**config.mk**
```make
export PLATFORM = ihp-sg13g2
export DESIGN_NAME = itcm_arbiter
export DESIGN_NICKNAME = d
export VERILOG_FILES = /design/src/rtl/itcm_pkg.sv /design/src/rtl/itcm_addr_chk.sv /design/src/rtl/itcm_arbiter.sv
export SDC_FILE = /design/constraint.sdc
export NUM_CORES = 1
export LEC_CHECK = 0
export BUFFER_PORTS_ARGS = -buffer_cell sg13g2_buf_2
export CAP_MARGIN = 20
export CORE_MARGIN = 22
export CORE_UTILIZATION = 32
export CTS_CLUSTER_SIZE = 5
export DETAILED_ROUTE_END_ITERATION = 12
export PLACE_DENSITY_LB_ADDON = 0.2
export RECOVER_POWER = 100
export SYNTH_ARGS = -nofsm -noshare
export SYNTH_HDL_FRONTEND = slang
export SYNTH_SLANG_ARGS = --single-unit
```
**constraint.sdc**
```tcl
create_clock -name clk_i -period 1.8 [get_ports clk_i]
set_input_delay 0.36 -clock clk_i [delete_from_list [all_inputs] [get_ports clk_i]]
set_output_delay 0.36 -clock clk_i [all_outputs]
set_load 0.005 [all_outputs]
```
**src/rtl/itcm_pkg.sv**
```systemverilog
// Shared types and default geometry for the ITCM arbiter slice.
package itcm_pkg;

  typedef enum logic [1:0] {
    OWN_NONE  = 2'd0,
    OWN_FETCH = 2'd1,
    OWN_LOAD  = 2'd2
  } owner_e;

  localparam int          ITCM_AW         = 14;
  localparam logic [31:0] ITCM_BASE       = 32'h0000_0000;
  localparam int          ITCM_STARVE_MAX = 4;

  // rd marks a response that carries memory data back to the owner.
  typedef struct packed {
    owner_e own;
    logic   err;
    logic   rd;
  } rsp_t;

endpackage

```
**src/rtl/itcm_addr_chk.sv**
```systemverilog
// Byte address -> ITCM word address plus window hit; offset arithmetic wraps at 32 bits.
module itcm_addr_chk #(
  parameter logic [31:0] BASE = 32'h0000_0000,
  parameter int          AW   = 14
) (
  input  logic [31:0]   addr_i,
  output logic          in_range_o,
  output logic [AW-1:0] word_addr_o
);

  logic [31:0] off;

  assign off = addr_i - BASE;
  // 33-bit compare so the window size cannot overflow for large AW.
  assign in_range_o  = {1'b0, off} < (33'd4 << AW);
  assign word_addr_o = off[AW+1:2];

endmodule

```
**src/rtl/itcm_arbiter.sv**
```systemverilog
// Single-port ITCM shared by fetch (read-only) and loader (read/write); loader has
// priority unless fetch has been starved STARVE_MAX cycles. One-cycle response path.
module itcm_arbiter
  import itcm_pkg::*;
#(
  parameter int          AW         = ITCM_AW,
  parameter logic [31:0] BASE       = ITCM_BASE,
  parameter int          STARVE_MAX = ITCM_STARVE_MAX
) (
  input  logic          clk_i,
  input  logic          rst_ni,
  input  logic          f_req_i,
  input  logic [31:0]   f_addr_i,
  output logic          f_gnt_o,
  output logic          f_rvalid_o,
  output logic [31:0]   f_rdata_o,
  output logic          f_err_o,
  input  logic          l_req_i,
  input  logic          l_we_i,
  input  logic [3:0]    l_be_i,
  input  logic [31:0]   l_addr_i,
  input  logic [31:0]   l_wdata_i,
  output logic          l_gnt_o,
  output logic          l_rvalid_o,
  output logic [31:0]   l_rdata_o,
  output logic          l_err_o,
  output logic          m_en_o,
  output logic [3:0]    m_we_o,
  output logic [AW-1:0] m_addr_o,
  output logic [31:0]   m_wdata_o,
  input  logic [31:0]   m_rdata_i
);

  localparam int            SW   = $clog2(STARVE_MAX + 1);
  localparam logic [SW-1:0] SMAX = SW'(STARVE_MAX);

  logic [SW-1:0] starve_q, starve_d;
  rsp_t          rsp_q, rsp_d;
  logic          f_in, l_in, f_ok, f_force;
  logic [AW-1:0] f_word, l_word;

  itcm_addr_chk #(.BASE(BASE), .AW(AW)) u_chk_f (
    .addr_i(f_addr_i), .in_range_o(f_in), .word_addr_o(f_word)
  );

  itcm_addr_chk #(.BASE(BASE), .AW(AW)) u_chk_l (
    .addr_i(l_addr_i), .in_range_o(l_in), .word_addr_o(l_word)
  );

  assign f_ok    = f_in && (f_addr_i[1:0] == 2'b00);
  assign f_force = f_req_i && (starve_q == SMAX);

  // Grants are held low while in reset even if requests are already up.
  always_comb begin
    l_gnt_o   = rst_ni && l_req_i && !f_force;
    f_gnt_o   = rst_ni && f_req_i && !l_gnt_o;
    m_en_o    = 1'b0;
    m_we_o    = '0;
    m_addr_o  = '0;
    m_wdata_o = l_wdata_i;
    if (f_gnt_o && f_ok) begin
      m_en_o   = 1'b1;
      m_addr_o = f_word;
    end else if (l_gnt_o && l_in) begin
      m_en_o   = 1'b1;
      m_addr_o = l_word;
      m_we_o   = l_we_i ? l_be_i : 4'b0000;
    end
  end

  always_comb begin
    starve_d = '0;
    if (f_req_i && !f_gnt_o)
      starve_d = (starve_q == SMAX) ? starve_q : starve_q + 1'b1;
  end

  always_comb begin
    rsp_d     = '0;
    rsp_d.own = OWN_NONE;
    if (f_gnt_o) begin
      rsp_d.own = OWN_FETCH;
      rsp_d.err = !f_ok;
      rsp_d.rd  = f_ok;
    end else if (l_gnt_o) begin
      rsp_d.own = OWN_LOAD;
      rsp_d.err = !l_in;
      rsp_d.rd  = l_in && !l_we_i;
    end
  end

  always_ff @(posedge clk_i or negedge rst_ni) begin
    if (!rst_ni) begin
      starve_q  <= '0;
      rsp_q     <= '0;
      rsp_q.own <= OWN_NONE;
    end else begin
      starve_q  <= starve_d;
      rsp_q     <= rsp_d;
    end
  end

  assign f_rvalid_o = (rsp_q.own == OWN_FETCH);
  assign f_err_o    = f_rvalid_o && rsp_q.err;
  assign f_rdata_o  = (f_rvalid_o && rsp_q.rd) ? m_rdata_i : '0;
  assign l_rvalid_o = (rsp_q.own == OWN_LOAD);
  assign l_err_o    = l_rvalid_o && rsp_q.err;
  assign l_rdata_o  = (l_rvalid_o && rsp_q.rd) ? m_rdata_i : '0;

`ifndef SYNTHESIS
  a_f_hold: assert property (@(posedge clk_i) disable iff (!rst_ni)
    (f_req_i && !f_gnt_o) |=> (f_req_i && $stable(f_addr_i)));
  a_l_hold: assert property (@(posedge clk_i) disable iff (!rst_ni)
    (l_req_i && !l_gnt_o) |=> (l_req_i && $stable({l_we_i, l_be_i, l_addr_i, l_wdata_i})));
  a_one_gnt: assert property (@(posedge clk_i) !(f_gnt_o && l_gnt_o));
`endif

endmodule

```
==> out/qor.yml <==
critical_path:
  crit_path_start_kind: "input port"
  r2r_slack_ns: 0.83
  endpoint_kind: "output port"
  crit_fanout: 8
  crit_end: "m_addr_o[9]"
  reg2regPathDepth: 5
  reg2reg_to: "rsp_q[0]"
  critical_path_required_ns: 1.44
  reg2reg_from: "starve_q[2]"
  crit_start: "l_addr_i[30]"
  path_class: "input port to output port"
  arrival_ns: 1.33
outcome:
  run_status: "finished, final reports clean"
floorplanning:
  die_w_um: 127
  ios: 258
  die-area_um2: 16100
  rows: 21
  start_util_pct: 33.7
  die_h_um: 127
  core_um2: 6550
  tap_cells: 0
route:
  detail-route-antenna-nets: 0
  drc: 0
  num_vias: 1836
  post_drt_wl_per_cell_um: 27.2
  dr.first_iter.drc_count: 61
  drt-pass1-iter-count: 4
  wl_mm: 10.2
  avgViaCountPerCell: 4.90
sta:
  worst_pin_slew_ns: 0.157
  setup_viol: 0
  hold_viol_final: 0
  slew_headroom_pct: 93.7
  tns_ns: 0
  drv_fanout: 0
  min_period_ns: 1.69
  clock_skew_ns: 0.000477
  rsz0062_at_grt: "no"
  drv_slew: 0
  fin_hold_ws_ns: 0.339
  fin_crit_sh_pct: 94.1
  max_freq_ghz: 0.590
placement:
  gp_congestion: 0.631
  port_buffers: 191
  detailed_place_hpwl_mm: 9.48
clock_tree:
  cts_root_buf: "buf_4"
  insertion_delay_ns: 0.16
  path_clk_slew_ns: 0.03
  cts_buffers: 3
  cts.sinks: 7
  cts_buffer_depth: 2
  cts_tree: "done"
  htree_levels: 1
logic_synthesis:
  synth-compound-area-share_pct: 8.22
  syn_nets: 347
  synth.avg_cell_area_um2: 10.5
  synthSimpleGateAreaFrac_pct: 52.5
  ys_seq_area_share_pct: 15.5
  ys_ff_latch: 7
  synth_mux_area_share_pct: 0
  yosysWarnings: 1
  synth_comb_area_leader: "simple AND/OR/NAND/NOR gates"
  syn_area_um2: 2210
  synth-xor-area-share_pct: 0.658
  synth_cells: 210
  synth.distinct_cells: 23
power_and_ir_drop:
  peakVddDrop_mv: 0.376
  leakage_nw: 196
  power_density_nw_per_um2: 120
min_path:
  hp-class: "flop to flop"
  hp-start: "starve_q[0]"
grt:
  grt-ovfl-total: 0
  grt_pass1_wl_mm: 13.9
  grt_pass1_vias: 1842
  grt_max_degree: 9
  antenna_found_initial: 0
  track_usage_pct: 8.04
layout:
  antennaDiodeCount: 0
  num-fill-cells: 463
  area_delta_synth_final_pct: 61.2
  layout.nets: 513
  drive_above_1_share_pct: 29.9
flow_run:
  cap_violations: 0
## cells in the final DEF, fill, tap and decap left out
cell type and n:
or4_1 1, inv_1 16, nor3_2 1, a21oi_1 1, buf_1 102, nor2b_1 3, nand2b_1 2, nand3b_1 2
nand4_1 15, buf_2 106, nor4_1 6, buf_4 4, xnor2_1 1, and3_1 6, and4_1 1, nand3_1 3
nor4_2 1, dfrbpq_1 7, and2_1 72, nand2_1 3, nor3_1 2, nor2_1 1, o21ai_1 19
## timing repair
| item | in CTS | in global routing |
|---|---|---|
| setup endpoints to repair | 0 | 3 |
| gates resized for setup | 0 | 2 |
| setup buffers | 0 | 0 |
| hold buffers | 0 | 0 |
| hold endpoints to repair | 0 | 0 |
## cell type report
class / instances / area, µm² / share of cell area (%)
Sequential cell: 7 / 343 / 9.64
Timing Repair Buffer: 209 / 1720 / 48.3
Clock buffer: 3 / 43.5 / 1.22
Clock inverter: 1 / 5.44 / 0.153
Multi-Input combinational cell: 140 / 1370 / 38.4
Inverter: 15 / 81.6 / 2.30
## cells in the mapped netlist
master,count,area [µm²]
and3_1,6,76.2
nand3b_1,2,25.4
o21ai_1,19,172
nand3_1,3,27.2
inv_1,15,81.6
buf_8,2,47.2
nor3_2,1,16.3
xnor2_1,1,14.5
nand4_1,15,163
nand2b_1,2,18.1
nor2_1,1,7.26
and4_1,1,14.5
or4_1,1,14.5
nor2b_1,3,27.2
nor3_1,2,18.1
a21oi_1,1,9.07
and2_1,72,653
nand2_1,3,21.8
nor4_1,7,76.2
buf_1,44,319
buf_16,1,45.4
dfrbpq_1,7,343
buf_4,1,14.5
## registers in the layout, summed over array words and instances, names as in the netlist
register	count
starve_q	3
rsp_q	4
## kinds of logic (layout without fill, tap and decap cells)
family,count (synthesis),count (layout)
simple gates,119,119
buf+inv,63,228
compound gates,20,20
flops,7,7
xor+xnor,1,1
## worst min path at each step
stage             endpoint  cells past startpoint
3_5_place_dp   starve_q[0]                      1
4_1_cts        starve_q[0]                      1
2_1_floorplan  starve_q[0]                      1
3_3_place_gp   starve_q[0]                      1
5_1_grt        starve_q[0]                      1
6_report       starve_q[0]                      1
## report_power, final
| group | total, W | switching [W] | internal, W |
|---|---|---|---|
| clock network | 0.0000962 | 0.0000337 | 0.0000624 |
| registers | 0.000223 | 0.00000446 | 0.000219 |
| logic | 0.000106 | 0.0000388 | 0.0000676 |
| total | 0.000426 | 0.0000769 | 0.000349 |
## stage by stage
| stage | util [%] | setup slack [ns] | power [W] | area, µm² | instances |
|---|---|---|---|---|---|
| global placement | 55.8 | 0.119 | 0.000329 | 3650 | 371 |
| detailed placement | 55.8 | 0.117 | 0.000332 | 3650 | 371 |
| floorplan | - | 0.382 | 0.000261 | 2210 | 210 |
| global route | 54.3 | 0.00952 | 0.000447 | 3560 | 375 |
| finish | 54.3 | 0.106 | 0.000426 | 3560 | 375 |
| CTS | 56.5 | 0.117 | 0.000429 | 3700 | 375 |
## critical path: stages
cell and delay (ns):
buf_2 0.06, nor4_1 0.17, and4_1 0.28, buf_2 0.16, nand4_1 0.14, o21ai_1 0.06, buf_1 0.11
## routing by layer
| layer | vias to the layer above | GRT usage, % | wire [µm] | part of all wire, % |
|---|---|---|---|---|
| Metal1 | 987 | - | - | - |
| Metal2 | 823 | 17.0 | 4550 | 45 |
| Metal3 | 26 | 15.2 | 5600 | 55 |
| Metal4 | 0 | 0.118 | 67 | 0.66 |
| Metal5 | - | 0 | 0 | 0 |
No activity file was read; power rests on OpenSTA's default activity.
